**src/rtl/onehot_addr_sequencer_pkg.sv**
```systemverilog
// Shared constants and FSM encoding for the one-hot slot-address sequencer.
package onehot_addr_sequencer_pkg;
    localparam int          NSLOT       = 15;
    localparam int          IDXW        = 4;
    localparam logic [3:0]  INVALID_IDX = 4'hf;

    typedef enum logic [1:0] {
        S_IDLE = 2'd0,
        S_RUN  = 2'd1,
        S_DONE = 2'd2
    } state_t;
endpackage

```
**src/rtl/onehot_addr_sequencer_onehot_decode.sv**
```systemverilog
// Combinational binary slot index to one-hot select: slot 0 -> bit 14, slot k -> bit k-1, 15 -> none.
module onehot_decode
    import onehot_addr_sequencer_pkg::*;
(
    input  logic [IDXW-1:0]  idx,
    output logic [NSLOT-1:0] onehot
);
    always_comb begin
        onehot = '0;
        if (idx == '0)
            onehot[NSLOT-1] = 1'b1;
        else if (idx < IDXW'(NSLOT))
            onehot[idx - IDXW'(1)] = 1'b1;
    end
endmodule

```
**src/rtl/onehot_addr_sequencer.sv**
```systemverilog
// Walks len one-hot slot selects from first (wrapping 14->0), one per handshake, then pulses done.
// Optional ADDR_BIN_EN adds a registered binary index output addr_bin.
module onehot_addr_sequencer
    import onehot_addr_sequencer_pkg::*;
(
    input  logic              clk,
    input  logic              rst,
    input  logic              start,
    input  logic [IDXW-1:0]   first,
    input  logic [IDXW-1:0]   len,
    input  logic              addr_ready,
    output logic              addr_valid,
    output logic [NSLOT-1:0]  addr_onehot,
    output logic              addr_last,
`ifdef ADDR_BIN_EN
    output logic [IDXW-1:0]   addr_bin,
`endif
    output logic              busy,
    output logic              done
);
    state_t            state, state_n;
    logic [IDXW-1:0]   idx, idx_n;
    logic [IDXW-1:0]   cnt, cnt_n;
    logic [NSLOT-1:0]  onehot_n;

    always_comb begin
        state_n = state;
        idx_n   = idx;
        cnt_n   = cnt;
        case (state)
            S_IDLE: begin
                if (start) begin
                    if (len != '0) begin
                        state_n = S_RUN;
                        idx_n   = (first == INVALID_IDX) ? '0 : first;
                        cnt_n   = len;
                    end else begin
                        state_n = S_DONE;
                    end
                end
            end
            S_RUN: begin
                if (addr_valid && addr_ready) begin
                    idx_n = (idx == IDXW'(NSLOT - 1)) ? '0 : idx + IDXW'(1);
                    cnt_n = cnt - IDXW'(1);
                    if (cnt == IDXW'(1))
                        state_n = S_DONE;
                end
            end
            S_DONE:  state_n = S_IDLE;
            default: state_n = S_IDLE;
        endcase
    end

    onehot_decode u_decode (
        .idx    (idx_n),
        .onehot (onehot_n)
    );

    // Outputs are registered from next-state values so the beat appears the cycle after start.
    always_ff @(posedge clk or posedge rst) begin
        if (rst) begin
            state       <= S_IDLE;
            idx         <= '0;
            cnt         <= '0;
            addr_valid  <= 1'b0;
            addr_onehot <= '0;
            addr_last   <= 1'b0;
            busy        <= 1'b0;
            done        <= 1'b0;
        end else begin
            state       <= state_n;
            idx         <= idx_n;
            cnt         <= cnt_n;
            addr_valid  <= (state_n == S_RUN);
            addr_onehot <= (state_n == S_RUN) ? onehot_n : '0;
            addr_last   <= (state_n == S_RUN) && (cnt_n == IDXW'(1));
            busy        <= (state_n != S_IDLE);
            done        <= (state_n == S_DONE);
        end
    end

`ifdef ADDR_BIN_EN
    always_ff @(posedge clk or posedge rst) begin
        if (rst)
            addr_bin <= INVALID_IDX;
        else
            addr_bin <= (state_n == S_RUN) ? idx_n : INVALID_IDX;
    end
`endif
endmodule

```
**config.mk**
```make
export PLATFORM = ihp-sg13g2
export DESIGN_NAME = onehot_addr_sequencer
export DESIGN_NICKNAME = d
export VERILOG_FILES = /design/src/rtl/onehot_addr_sequencer_pkg.sv /design/src/rtl/onehot_addr_sequencer_onehot_decode.sv /design/src/rtl/onehot_addr_sequencer.sv
export SDC_FILE = /design/constraint.sdc
export NUM_CORES = 1
export LEC_CHECK = 0
export BUFFER_PORTS_ARGS = -buffer_cell sg13g2_buf_2
export CORE_UTILIZATION = 54
export CTS_CLUSTER_SIZE = 5
export DETAILED_ROUTE_END_ITERATION = 10
export GPL_ROUTABILITY_DRIVEN = 0
export PLACE_DENSITY = 0.83
export REMOVE_ABC_BUFFERS = 1
export SKIP_LAST_GASP = 1
export SLEW_MARGIN = 30
export SYNTH_ARGS = -nofsm -noshare
export SYNTH_HDL_FRONTEND = slang
export SYNTH_SLANG_ARGS = --single-unit
```
**constraint.sdc**
```tcl
create_clock -name clk -period 1.7 [get_ports clk]
set_input_delay 0.255 -clock clk [delete_from_list [all_inputs] [get_ports clk]]
set_output_delay 0.255 -clock clk [all_outputs]
set_load 0.005 [all_outputs]
```
* After elaboration in Yosys (flattened, before gate mapping)
Index checks and enable logic that the tools add are counted.
** Word-level totals
- Flip-flop bits (word level) :: 29
- Latch bits :: 0
- Bits in writable memories :: 0
- Memory bits (read-only) :: 0
- Bits of input ports :: 12
- Output and inout port bits :: 19
- Word-level logic and storage cells :: 49
- Memories kept :: 0
** Cells by class
- Add/sub/neg operators :: 3
- Multiply operators :: 0
- Div/mod/pow operators :: 0
- Order comparisons :: 3
- Eq/ne operators :: 7
- Shift-type cells :: 0
- Multiplexer cells :: 21
- Bitwise gates (word level) :: 0
- Reduce and logical (&&, ||, !) cells :: 7
** Operators by type and width (count)
- 4-bit two-way mux :: 8
- 15-bit two-way mux :: 2
- 4-bit one-hot mux with 2 select lines :: 2
- 14-bit two-way mux :: 1
- 4-bit by 1-bit == test with 1-bit output (second input constant) :: 2
- 4-bit == test (second input constant) :: 2
- 2-bit two-way mux :: 4
- 4-bit by 1-bit subtractor with 4-bit output (second input constant) :: 2
- 4-bit by 5-bit < comparator with 1-bit output (second input constant) :: 1
- 4-bit by 1-bit adder with 4-bit output (second input constant) :: 1
- 1-bit demux with 4-bit select :: 1
- 2-bit by 1-bit == test with 1-bit output (second input constant) :: 2
- 4-bit by 1-bit greater-or-equal comparator with 1-bit output (second input constant) :: 1
- 4-bit zero test :: 1
- 4-bit < comparator (second input constant) :: 1
- 2-bit one-hot mux with 2 select lines :: 1
- 4-bit nonzero test :: 1
- 1-bit logical AND :: 3
- 2-bit == test (second input constant) :: 1
- 2-bit zero test :: 1
- 1-bit two-way mux :: 2
- 2-bit nonzero test :: 1

* Depth between registers and ports, before layout
Gate-level depths: netlist (run 1).
- Depth in word-level cells :: 13
- Depth in mapped cells :: 8
- Depth with buffers taken out :: 6

* Cells and area by module
Synthesis (run 1) repeated with hierarchy kept, for this count alone.
** Unflattened totals
- Cell total of the unflattened synthesis :: 133
- Area, all modules :: 2391.3 um^2
** By module, submodules not included
- onehot_addr_sequencer :: instances 1, cells each 112, area an instance 2166.3 um^2, sequential area each 1322.7 um^2
- onehot_decode :: instances 1, cells each 21, area an instance 225.0 um^2, sequential area each 0.0 um^2

* Worst setup path before layout (run 1)
Ideal clock, no wire load.
- Path kind :: input to register
- Start point :: in len[2]
- End point :: reg addr_onehot[0]
- Setup time :: 119 ps
- Data arrival time :: 1198 ps
- Data required time :: 1581 ps
- Slack :: 382 ps
- Stages :: 6
- Buffers on the path :: 1
- Path through :: nor4_2 or4_1 buf_8 nand3_1 a221oi_1 and3_1
** Between the ends
- Longest elaborated chain between the ends :: 12
- Elaborated cells on any way between the ends :: 19
- Those cells by class :: 1 x add/sub; 3 x order compare; 1 x eq/ne; 11 x mux; 3 x reduce/logical
** Ends and longest elaborated chain
- start, declared :: line onehot_addr_sequencer.sv:10 : input logic [IDXW-1:0] len,
- 4-bit nonzero test (*) :: line onehot_addr_sequencer.sv:33 : if (len != '0) begin
- 4-bit two-way mux :: line onehot_addr_sequencer.sv:33
- 4-bit two-way mux :: line onehot_addr_sequencer.sv:32 : if (start) begin
- 4-bit one-hot mux with 2 select lines :: line onehot_addr_sequencer.sv:30 : case (state)
- 4-bit by 1-bit subtractor with 4-bit output :: line onehot_addr_sequencer_onehot_decode.sv:13 : onehot[idx - IDXW'(1)] = 1'b1;
- 4-bit by 5-bit < comparator with 1-bit output (implied by the code) or 4-bit by 1-bit greater-or-equal comparator with 1-bit output (tied branches) :: line onehot_addr_sequencer_onehot_decode.sv:13
- 1-bit logical AND (implied by the code) :: line onehot_addr_sequencer_onehot_decode.sv:13
- 1-bit two-way mux (implied by the code) :: line onehot_addr_sequencer_onehot_decode.sv:13
- 1-bit demux with 4-bit select :: line onehot_addr_sequencer_onehot_decode.sv:13
- 15-bit two-way mux :: line onehot_addr_sequencer_onehot_decode.sv:12 : else if (idx < IDXW'(NSLOT))
- 14-bit two-way mux :: line onehot_addr_sequencer_onehot_decode.sv:10 : if (idx == '0)
- 15-bit two-way mux (*) :: line onehot_addr_sequencer.sv:76 : addr_onehot <= (state_n == S_RUN) ? onehot_n : '0;
- end signal, assigned :: line onehot_addr_sequencer.sv:76
- end, declared :: line onehot_addr_sequencer.sv:13 : output logic [NSLOT-1:0] addr_onehot,
Every way passes the cells marked *; elsewhere a longest branch is shown, timed or not.

==> metrics.md, run 1 <==
| Metric | Value |
|---|---|
| Power spent charging and discharging nets | `about 620 uW` |
| Metal4 Wirelength | `about 180 um` |
| # nets final | `approximately 190` |
| Post-layout minimum cycle time | `1583 ps` |
| Boundary Pins | `31` |
| Number of rows created at floorplan | `17` |
| Insertion delay of the later-clocked pin in the worst-skew pair | `~200 ps` |
| Congestion Overflow GR | `0` |
| Via count of the first global-routing pass | `roughly 1200` |
| Type of origin of the critical path | `flop` |
| Count of TritonRoute iterations in the first routing pass | `4` |
| Aggregate global-route resource usage | `6.380%` |
| Vias | `1196` |
| Final Routed Wirelength | `about 4.6 mm` |
| Cell types occupying the most area after synthesis | `dfrbpq_1 (53%), and3_1 (6.7%), and2_1 (2.9%)` |
| Number of filler cells placed in the layout | `about 230` |
| Avg Inst Size Synth | `~18 sq um` |
| Relative contribution of combinational cells to total power | `32.4%` |
| Remaining antenna violation count | `0` |
| Quantity of I/O buffers inserted on ports | `30` |
| Number of different library cells in the post-synthesis netlist | `28` |
| Cell Pwr Density | `761.4 nW/um^2` |
| Worst endpoint data arrival time | `~1700 ps` |
| Sort of element at the end of the critical path | `flop` |
| Count of endpoints failing setup in the final report | `0` |
| Data required time of the worst path | `roughly 1800 ps` |
| Die outline area | `10550 sq um` |
| Portion of total power attributed to sequential cells | `59.0%` |
| CTS tree | `built` |
| Cell count after synthesis | `~140` |
| Fraction of layout cells with a size suffix above 1 | `between 20% and 30%` |
| Final cell utilization of the core | `about 64%` |
| Worst clock skew | `5.405 ps` |
| Maximum number of pins on one net before global-route repair | `9` |
| Placed cells | `about 170` |
| Max Buffers Root-to-Sink | `2` |
| Worst slew pin tran | `roughly 370 ps` |
| Dominant register cell in the synthesized netlist | `dfrbpq_1` |
| Area of the mapped netlist | `2475 sq um` |
| Global-route wire length before repair | `between 7 and 8 mm` |
| Main combinational cell family by area after synthesis | `simple AND/OR/NAND/NOR gates` |
| Initial antenna violation count | `0` |
| Compound-Gate Fraction of Synth Area | `a little over a tenth` |
| DRC errors left | `0` |
| Max Freq | `~630 MHz` |
| R2r setup slk | `about 120 ps` |
| Via density | `about 6.7` |
| Number of antenna diodes | `0` |
| Crit Path Max Fanout | `8` |
| Clock root buffer | `buf_2` |
| Number of well-tap cells placed | `0` |
| Multiplexer share of the synthesized area | `less than 1%` |
| Length of routed wiring on Metal2 | `between 2 and 2.5 mm` |
| Post CTS Setup Buffer Count | `0` |
| Post-layout instance count excluding filler cells | `between 150 and 200` |
| HP Class | `in -> reg` |
| Critical path class | `reg -> reg` |
| Outcome | `complete, no violations` |
| Final sum of negative setup slack | `0 ps` |
| HPWL reported at the end of detailed placement | `3.690 mm` |
| Cts hold-fix bufs | `0` |
| Number of hold-slack violations in the final timing report | `0` |
| CTS resizes | `0` |
| Simple-gate area share of the yosys netlist | `~28%` |
| Number of DRC violations after detailed-routing iteration 0 | `~140` |
| Internal power | `around 1.5 mW` |
| Top-area cell type share of the netlist area | `53.45%` |
| Die X-Extent | `102.7 um` |
| Total number of clock tree sinks | `27` |
| Number of warnings printed during yosys synthesis | `1` |
| Largest stage delay, worst path | `between 300 and 400 ps` |
| Area growth from synthesis to layout | `12.46%` |
| Final worst path period share | `between 90 and 100%` |
| Final number of max-transition violations | `0` |
| H-Tree Depth | `2` |
| Pins over their fanout limit | `0` |
| Routed WL per cell | `~26 um` |
| Leading area contributor after synthesis | `dfrbpq_1` |
| Switching share of power | `29.47%` |
| Slew HR | `approximately 85%` |
| Part of the power in the clock network | `roughly 8.5%` |
| Total clock buffers created by CTS | `5` |
| CTS clock-pin slew for the worst setup and hold paths | `around 80 ps` |
| Register area share after synthesis | `between 50% and 60%` |
| Initial core utilization | `roughly 57%` |
| Slowest cell on the critical path | `nor4_2` |
| Leakage Power | `about 110 nW` |
| Metal3 layer wire length in the routed design | `about 2.0 mm` |
| Flip-flop and latch count after synthesis | `27` |
| XOR/XNOR share of the synthesized area | `0.5866%` |
| Max-cap violations | `0` |
| Vertical die dimension | `between 100 and 150 um` |
| Area of the core region | `between 4000 and 5000 sq um` |
| Setup repair after global routing missed its margin | `no` |
| Peak supply drop | `around 3.6 mV` |
| Cells along the critical path | `buf_1 > nor4_2 > a22oi_1 > a221oi_1 > and3_1` |
==> worst max-delay path: cells and delay by family (launching register included) <==
kind	cells	cell delay, ps
AOI/OAI and AO/OA	2	560
DFF	1	250
buffers and inverters	1	130
and+or+nand+nor	2	510
==> worst paths after layout <==
kind | startpoint | endpoint | depth (start not counted)
worst min-delay path | len[3] | done$_DFF_PP0_ | 4
min in group asynchronous | rst | addr_last$_DFF_PP0_ | 3
worst max-delay path | done$_DFF_PP0_ | addr_onehot[8]$_DFF_PP0_ | 5
worst min register to register | done$_DFF_PP0_ | busy$_DFF_PP0_ | 1
worst max register to register | done$_DFF_PP0_ | addr_onehot[8]$_DFF_PP0_ | 5
max in group asynchronous | rst | addr_onehot[4]$_DFF_PP0_ | 3
==> kinds of logic (layout without fill, tap and decap cells) <==
| family | after synthesis | count (layout) |
|---|---|---|
| and+or+nand+nor | 67 | 67 |
| buffers and inverters | 16 | 58 |
| muxes | 1 | 1 |
| xor gates and xnor gates | 1 | 1 |
| DFF | 27 | 27 |
| AOI/OAI and AO/OA | 24 | 24 |
==> routing by layer <==
layer / up-vias / share of wire, % / GRT usage [%]
Metal1: 599 / - / -
Metal2: 556 / 52 / 17.73
Metal3: 41 / 44 / 9.004
Metal4: 0 / 3.8 / 0
Metal5: - / 0 / 0
==> area by class of cell <==
type	instances	area [sq um]	area share (%)
Sequential cell	27	1323	47.52
Multi-Input combinational cell	93	997.9	35.85
Timing Repair Buffer	41	352.0	12.65
Inverter	11	59.88	2.151
Clock buffer	5	45.36	1.630
Clock inverter	1	5.443	0.1956
==> power by group through the flow <==
stage                     combinational, mW  clock, mW  sequential (mW)
after floorplan                       0.422          0             1.25
after global placement                0.646          0             1.26
after detailed placement              0.681          0             1.26
after CTS                             0.682      0.184             1.25
after global routing                  0.769      0.203             1.26
final                                 0.687      0.181             1.25
==> synthesized netlist by cell type, types with 2 or more instances <==
master	instances
nor3_1	8
nand3_1	8
nand4_1	5
nor4_1	3
inv_1	11
nor2_1	4
and2_1	8
o21ai_1	4
dfrbpq_1	27
nand2_1	6
and3_1	13
buf_8	3
a221oi_1	4
a21o_1	5
nor2b_1	4
a21oi_1	6
a22oi_1	5
nor4_2	2
==> sequential cells by signal, summed over array words and instances, names as in the netlist <==
name	count
done	1
addr_onehot	15
cnt	4
idx	4
busy	1
addr_valid	1
addr_last	1
==> layout by cell type, fill, tap and decap left out, drive strengths merged <==
master	n
and4	1
a21oi	6
buf	46
nand3b	1
nor2	4
nand3	8
a21o	5
a22oi	5
nand2b	1
nor2b	4
xor2	1
o21ai	4
nor3	8
inv	12
or4	2
and3	13
dfrbpq	27
nand2	6
nand4	5
and2	8
or2	1
a221oi	4
nor4	5
mux2	1
==> through the flow <==
stage / cell area, sq um / hold WS (ps) / worst slack, ps / power [mW]
6_report: 2783 / 289.7 / 116.9 / 2.119
5_1_grt: 2783 / 295.0 / 0.5872 / 2.234
4_1_cts: 2783 / 285.0 / 137.7 / 2.115
3_5_place_dp: 2732 / 315.3 / 107.1 / 1.945
3_3_place_gp: 2732 / 313.7 / 212.0 / 1.904
2_1_floorplan: 2380 / 310.9 / 339.2 / 1.667
(Power assumes the default switching activity.)
==> run 2: changes to the inputs <==
- PLACE_DENSITY: 0.83 -> 0.81
==> metrics.md, run 2 (same netlist as run 1, synthesis figures left out) <==
| Metric | Value |
|---|---|
| Initial antenna violation count | `0 (unchanged)` |
| Family with the most delay on the worst path | `simple AND/OR/NAND/NOR gates (was compound AO/OA/AOI/OAI gates)` |
| Total clock buffers created by CTS | `5 (unchanged)` |
| Count of endpoints failing setup in the final report | `0 (unchanged)` |
| Count of TritonRoute iterations in the first routing pass | `4 (unchanged)` |
| Area of the core region | `4318 sq um (unchanged)` |
| Top register by number of flip-flops | `addr_onehot (unchanged)` |
| Die X-Extent | `102.7 um (unchanged)` |
| Cts hold-fix bufs | `0 (unchanged)` |
| Number of DRC violations after detailed-routing iteration 0 | `156 (was 137)` |
| Cell Pwr Density | `756.9 nW/um^2 (was 761.4 nW/um^2)` |
| Leakage Power | `106.9 nW (was 107.5 nW)` |
| Slew HR | `85.56% (was 85.18%)` |
| # nets final | `195 (was 191)` |
| Sort of element at the end of the critical path | `flop (unchanged)` |
| Metal3 layer wire length in the routed design | `1.782 mm (was 2.029 mm)` |
| Data required time of the worst path | `1780 ps (about the same)` |
| HP Class | `in -> reg (unchanged)` |
| Max Buffers Root-to-Sink | `2 (unchanged)` |
| Critical path class | `reg -> reg (unchanged)` |
| Final number of max-transition violations | `0 (unchanged)` |
| Cells along the critical path | `buf_1 > nor2b_1 > and2_1 > a22oi_1 > a221oi_1 > buf_2 > and3_1 (was buf_1 > nor4_2 > a22oi_1 > a221oi_1 > and3_1)` |
| Area growth from synthesis to layout | `13.71% (was 12.46%)` |
| Number of well-tap cells placed | `0 (unchanged)` |
| Area taken by multi-input logic gates | `997.9 sq um (unchanged)` |
| Final worst path period share | `90.06% (was 93.12%)` |
| Remaining antenna violation count | `0 (unchanged)` |
| HPWL reported at the end of detailed placement | `3.641 mm (was 3.690 mm)` |
| Fraction of layout cells with a size suffix above 1 | `21.43% (was 21.35%)` |
| Post-layout minimum cycle time | `1531 ps (was 1583 ps)` |
| Peak supply drop | `3.904 mV (was 3.623 mV)` |
| Worst slew pin tran | `361.9 ps (was 371.5 ps)` |
| Via count of the first global-routing pass | `1116 (was 1175)` |
| Worst clock skew | `9.900 ps (was 5.405 ps)` |
| Aggregate global-route resource usage | `6.340% (was 6.380%)` |
| Max Freq | `653.2 MHz (was 631.7 MHz)` |
| Placed cells | `171 (was 172)` |
| Quantity of I/O buffers inserted on ports | `30 (unchanged)` |
| Final sum of negative setup slack | `0 ps (unchanged)` |
| DRC errors left | `0 (unchanged)` |
| Maximum number of pins on one net before global-route repair | `9 (unchanged)` |
| Number of antenna diodes | `0 (unchanged)` |
| FF/Latch Area | `1323 sq um (unchanged)` |
| Vertical die dimension | `102.7 um (unchanged)` |
| Topmost layer with routed signal wires | `Metal4 (unchanged)` |
| Initial core utilization | `57.31% (unchanged)` |
| Number of hold-slack violations in the final timing report | `0 (unchanged)` |
| Metal4 Wirelength | `277 um (was 176 um)` |
| Global-route wire length before repair | `7.351 mm (was 7.466 mm)` |
| Post-layout instance count excluding filler cells | `182 (was 178)` |
| Leading cell types in the layout, fill and taps excluded | `buf_2 (36), dfrbpq_1 (27), buf_1 (14), and3_1 (13), inv_1 (12) (was buf_2 (35), dfrbpq_1 (27), and3_1 (13), inv_1 (12), buf_1 (11))` |
| Length of routed wiring on Metal2 | `2.537 mm (was 2.416 mm)` |
| Via density | `6.593 (was 6.719)` |
| Number of rows created at floorplan | `17 (unchanged)` |
| Number of filler cells placed in the layout | `232 (was 231)` |
| CTS clock-pin slew for the worst setup and hold paths | `80 ps (about the same)` |
| Crit path buf inv count | `2 (was 1)` |
| Routed WL per cell | `25.26 um (was 25.97 um)` |
| Number of flip-flops under the largest register name | `15 (unchanged)` |
| Slowest cell on the critical path | `dfrbpq_1 (was nor4_2)` |
| Final Routed Wirelength | `4.597 mm (was 4.622 mm)` |
| Setup repair after global routing missed its margin | `no (unchanged)` |
| Most frequent standard cell in the layout excluding fill and tap cells | `buf_2 (unchanged)` |
| Pins over their fanout limit | `0 (unchanged)` |
| Vias | `1200 (was 1196)` |
| CTS tree | `built (unchanged)` |
| Die outline area | `10550 sq um (unchanged)` |
| Clock root buffer | `buf_2 (unchanged)` |
| Crit Path Max Fanout | `6 (was 8)` |
| Type of origin of the critical path | `flop (unchanged)` |
| Boundary Pins | `31 (unchanged)` |
| Max-cap violations | `0 (unchanged)` |
| Regs by FF count | `addr_onehot (15), cnt (4), idx (4) (unchanged)` |
| Outcome | `complete, no violations (unchanged)` |
| H-Tree Depth | `2 (unchanged)` |
| Largest stage delay, worst path | `260 ps (was 330 ps)` |
| Worst endpoint data arrival time | `1610 ps (was 1660 ps)` |
| Total number of clock tree sinks | `27 (unchanged)` |
| Insertion delay of the later-clocked pin in the worst-skew pair | `200 ps (about the same)` |
| Congestion Overflow GR | `0 (unchanged)` |
-- run 2: changes by cell type in the layout (fill, tap and decap cells not counted), sizes merged --
cell	change
buf	+4
-- run 2: final timing paths --
path / from / endpoint / slack, ps / cells after the start
worst max-delay path: addr_valid$_DFF_PP0_ / addr_onehot[2]$_DFF_PP0_ / 170 / 7
worst max register to register: addr_valid$_DFF_PP0_ / addr_onehot[2]$_DFF_PP0_ / 170 / 7
worst min-delay path: len[3] / done$_DFF_PP0_ / 290 / 4
worst min register to register: cnt[1]$_DFF_PP0_ / cnt[1]$_DFF_PP0_ / 380 / 1
max in group asynchronous: rst / cnt[0]$_DFF_PP0_ / 1020 / 3
min in group asynchronous: rst / idx[0]$_DFF_PP0_ / 390 / 2
-- run 2: area by class of cell --
type,instances,area share [%]
Sequential cell,27,47.00
Timing Repair Buffer,45,13.60
Clock inverter,1,0.1934
Inverter,11,2.128
Multi-Input combinational cell,93,35.46
Clock buffer,5,1.612
-- run 2: repair_timing --
item,in CTS,in global routing
setup buffers,0,5
gates resized for setup,0,0
setup endpoints to repair,0,8
endpoints found under the hold margin,0,0
-- run 2: metrics by stage --
| stage | instance area [sq um] | worst slack, ps | util (%) | hold WS [ps] | power (mW) |
|---|---|---|---|---|---|
| finish | 2814 | 169.0 | 65.17 | 291.4 | 2.130 |
| global route | 2814 | 5.446 | 65.17 | 276.6 | 2.268 |
| CTS | 2776 | 118.3 | 64.29 | 278.8 | 2.116 |
| detailed placement | 2725 | 26.57 | 63.11 | 346.4 | 1.942 |
| global placement | 2725 | 94.86 | 63.11 | 339.0 | 1.905 |
| floorplan | 2380 | 339.2 | - | 310.9 | 1.667 |
-- run 2: worst min-delay path, delay by kind of cell --
family,cells,cell delay [ps]
AO/OA/AOI/OAI,1,40
AND/OR/NAND/NOR,2,100
buffers and inverters,1,60
-- run 2: where the power goes --
part           switching [mW]  internal [mW]
clock network           0.120         0.0610
logic                   0.407          0.301
registers              0.0950           1.15
-- run 2: metal layers --
layer   vias to the layer above  global-route usage, %
Metal1                      607                      -
Metal2                      537                  17.82
Metal3                       56                  8.561
Metal4                        0                 0.3248
Metal5                        -                      0
==> run 3: changes to the inputs <==
- REMOVE_ABC_BUFFERS: 1 -> not set
- clock period: 1.7 -> 1.6 ns (I/O delays scaled with it)
==> metrics.md, run 3 (same netlist as run 1, synthesis figures left out) <==
| Metric | Value |
|---|---|
| Type of origin of the critical path | `flop (unchanged)` |
| Via count of the first global-routing pass | `1162 (was 1116)` |
| Leakage Power | `108.1 nW (was 106.9 nW)` |
| Reg2reg start | `addr_valid$_DFF_PP0_ (unchanged)` |
| Number of DRC violations after detailed-routing iteration 0 | `100 (was 156)` |
| Worst endpoint data arrival time | `1510 ps (was 1610 ps)` |
| Post CTS Setup Buffer Count | `0 (unchanged)` |
| Area growth from synthesis to layout | `12.76% (was 13.71%)` |
| Number of antenna diodes | `0 (unchanged)` |
| Via density | `6.721 (was 6.593)` |
| Max-cap violations | `0 (unchanged)` |
| Final number of max-transition violations | `0 (unchanged)` |
| HPWL reported at the end of detailed placement | `3.580 mm (was 3.641 mm)` |
| Leading cell types in the layout, fill and taps excluded | `buf_2 (35), dfrbpq_1 (27), and3_1 (13), inv_1 (12), buf_1 (12) (was buf_2 (36), dfrbpq_1 (27), buf_1 (14), and3_1 (13), inv_1 (12))` |
| Number of rows created at floorplan | `17 (unchanged)` |
| DRC errors left | `0 (unchanged)` |
| Outcome | `complete, no violations (unchanged)` |
| Clock root buffer | `buf_2 (unchanged)` |
| Post-layout minimum cycle time | `1429 ps (was 1531 ps)` |
| Initial core utilization | `57.31% (unchanged)` |
| Max Buffers Root-to-Sink | `2 (unchanged)` |
| CTS clock-pin slew for the worst setup and hold paths | `80 ps (about the same)` |
| Congestion Overflow GR | `0 (unchanged)` |
| Number of well-tap cells placed | `0 (unchanged)` |
| Fraction of layout cells with a size suffix above 1 | `21.23% (was 21.43%)` |
| Regs by FF count | `addr_onehot (15), cnt (4), idx (4) (unchanged)` |
| # nets final | `192 (was 195)` |
| Final Total Pwr | `2.229 mW (was 2.130 mW)` |
| Die outline area | `10550 sq um (unchanged)` |
| Slew HR | `87.85% (was 85.56%)` |
| Most frequent standard cell in the layout excluding fill and tap cells | `buf_2 (unchanged)` |
| Final cell utilization of the core | `64.62% (was 65.17%)` |
| Final sum of negative setup slack | `0 ps (unchanged)` |
| Total number of clock tree sinks | `27 (unchanged)` |
| CTS tree | `built (unchanged)` |
| Die X-Extent | `102.7 um (unchanged)` |
| HP Class | `in -> reg (unchanged)` |
| Vertical die dimension | `102.7 um (unchanged)` |
| Number of nets in the synthesized netlist | `about 150` |
| Number of flip-flops under the largest register name | `15 (unchanged)` |
| Beginning of the critical path | `addr_valid$_DFF_PP0_ (unchanged)` |
| Setup repair after global routing missed its margin | `no (unchanged)` |
| Boundary Pins | `31 (unchanged)` |
| H-Tree Depth | `2 (unchanged)` |
| Tightest hold margin | `271.6 ps (was 291.4 ps)` |
| Sort of element at the end of the critical path | `flop (unchanged)` |
| Crit Path Max Fanout | `8 (was 6)` |
| Quantity of I/O buffers inserted on ports | `30 (unchanged)` |
| Maximum number of pins on one net before global-route repair | `9 (unchanged)` |
| Peak supply drop | `7.463 mV (was 3.904 mV)` |
| Worst slew pin tran | `304.7 ps (was 361.9 ps)` |
| Total clock buffers created by CTS | `5 (unchanged)` |
| Count of TritonRoute iterations in the first routing pass | `4 (unchanged)` |
| Critical path class | `reg -> reg (unchanged)` |
| Aggregate global-route resource usage | `6.340% (unchanged)` |
| Vias | `1203 (was 1200)` |
| Remaining antenna violation count | `0 (unchanged)` |
| Count of endpoints failing setup in the final report | `0 (unchanged)` |
| Max Freq | `699.9 MHz (was 653.2 MHz)` |
| Cell Pwr Density | `798.7 nW/um^2 (was 756.9 nW/um^2)` |
| Global-route wire length before repair | `7.408 mm (was 7.351 mm)` |
| Final worst path period share | `89.30% (was 90.06%)` |
| CTS resizes | `0 (unchanged)` |
| Number of hold-slack violations in the final timing report | `0 (unchanged)` |
| Routed WL per cell | `24.87 um (was 25.26 um)` |
| Data required time of the worst path | `1680 ps (was 1780 ps)` |
| Area of the core region | `4318 sq um (unchanged)` |
| Cts hold-fix bufs | `0 (unchanged)` |
| Insertion delay of the later-clocked pin in the worst-skew pair | `200 ps (about the same)` |
| Initial antenna violation count | `0 (unchanged)` |
| Top register by number of flip-flops | `addr_onehot (unchanged)` |
| Pins over their fanout limit | `0 (unchanged)` |
| Worst clock skew | `9.959 ps (was 9.900 ps)` |
| Worst Hold Launch | `len[2] (was len[3])` |
| Final Routed Wirelength | `4.452 mm (was 4.597 mm)` |
run 3: cell count changes in the layout (fill, tap and decap cells not counted):
| cell | delta |
|---|---|
| buf_1 | -2 |
| buf_2 | -1 |
run 3: layout make-up:
cell class,count,area (sq um)
Clock inverter,1,5.443
Multi-Input combinational cell,93,997.9
Clock buffer,5,45.36
Timing Repair Buffer,42,359.3
Inverter,11,59.88
Sequential cell,27,1323
Fill cell,223,1528
run 3: layer usage:
layer / GRT usage, % / wire length [um] / share of wire, % / vias to the layer above
Metal1: - / - / - / 599
Metal2: 16.29 / 2139 / 48 / 537
Metal3: 9.857 / 1992 / 45 / 67
Metal4: 0.09281 / 320 / 7.2 / 0
Metal5: 0 / 0 / 0 / -
run 3: stage by stage:
step,instances,setup WS [ps],cell area [sq um]
finish,179,171.2,2791
global route,179,46.84,2791
CTS,179,216.5,2791
detailed placement,173,103.9,2740
global placement,173,171.0,2740
floorplan,136,297.4,2475
run 3: critical path, cell delays in order, from the launching register on:
cell and delay, ps:
dfrbpq_1 290, nor2b_1 240, and2_1 170, a22oi_1 130, a221oi_1 290, and3_1 180
run 3: final timing paths:
kind                            depth (start not counted)  slack, ps                       end
worst min register to register                          1        370          cnt[1]$_DFF_PP0_
worst max register to register                          5        170  addr_onehot[8]$_DFF_PP0_
worst max-delay path                                    5        170  addr_onehot[8]$_DFF_PP0_
min in group asynchronous                               2        360  addr_onehot[1]$_DFF_PP0_
worst min-delay path                                    3        270          cnt[2]$_DFF_PP0_
max in group asynchronous                               3        940          idx[3]$_DFF_PP0_
run 3: report_power, final:
part	total [mW]	internal (mW)	switching (mW)
logic	0.719	0.308	0.411
registers	1.32	1.22	0.102
clock network	0.189	0.0647	0.125
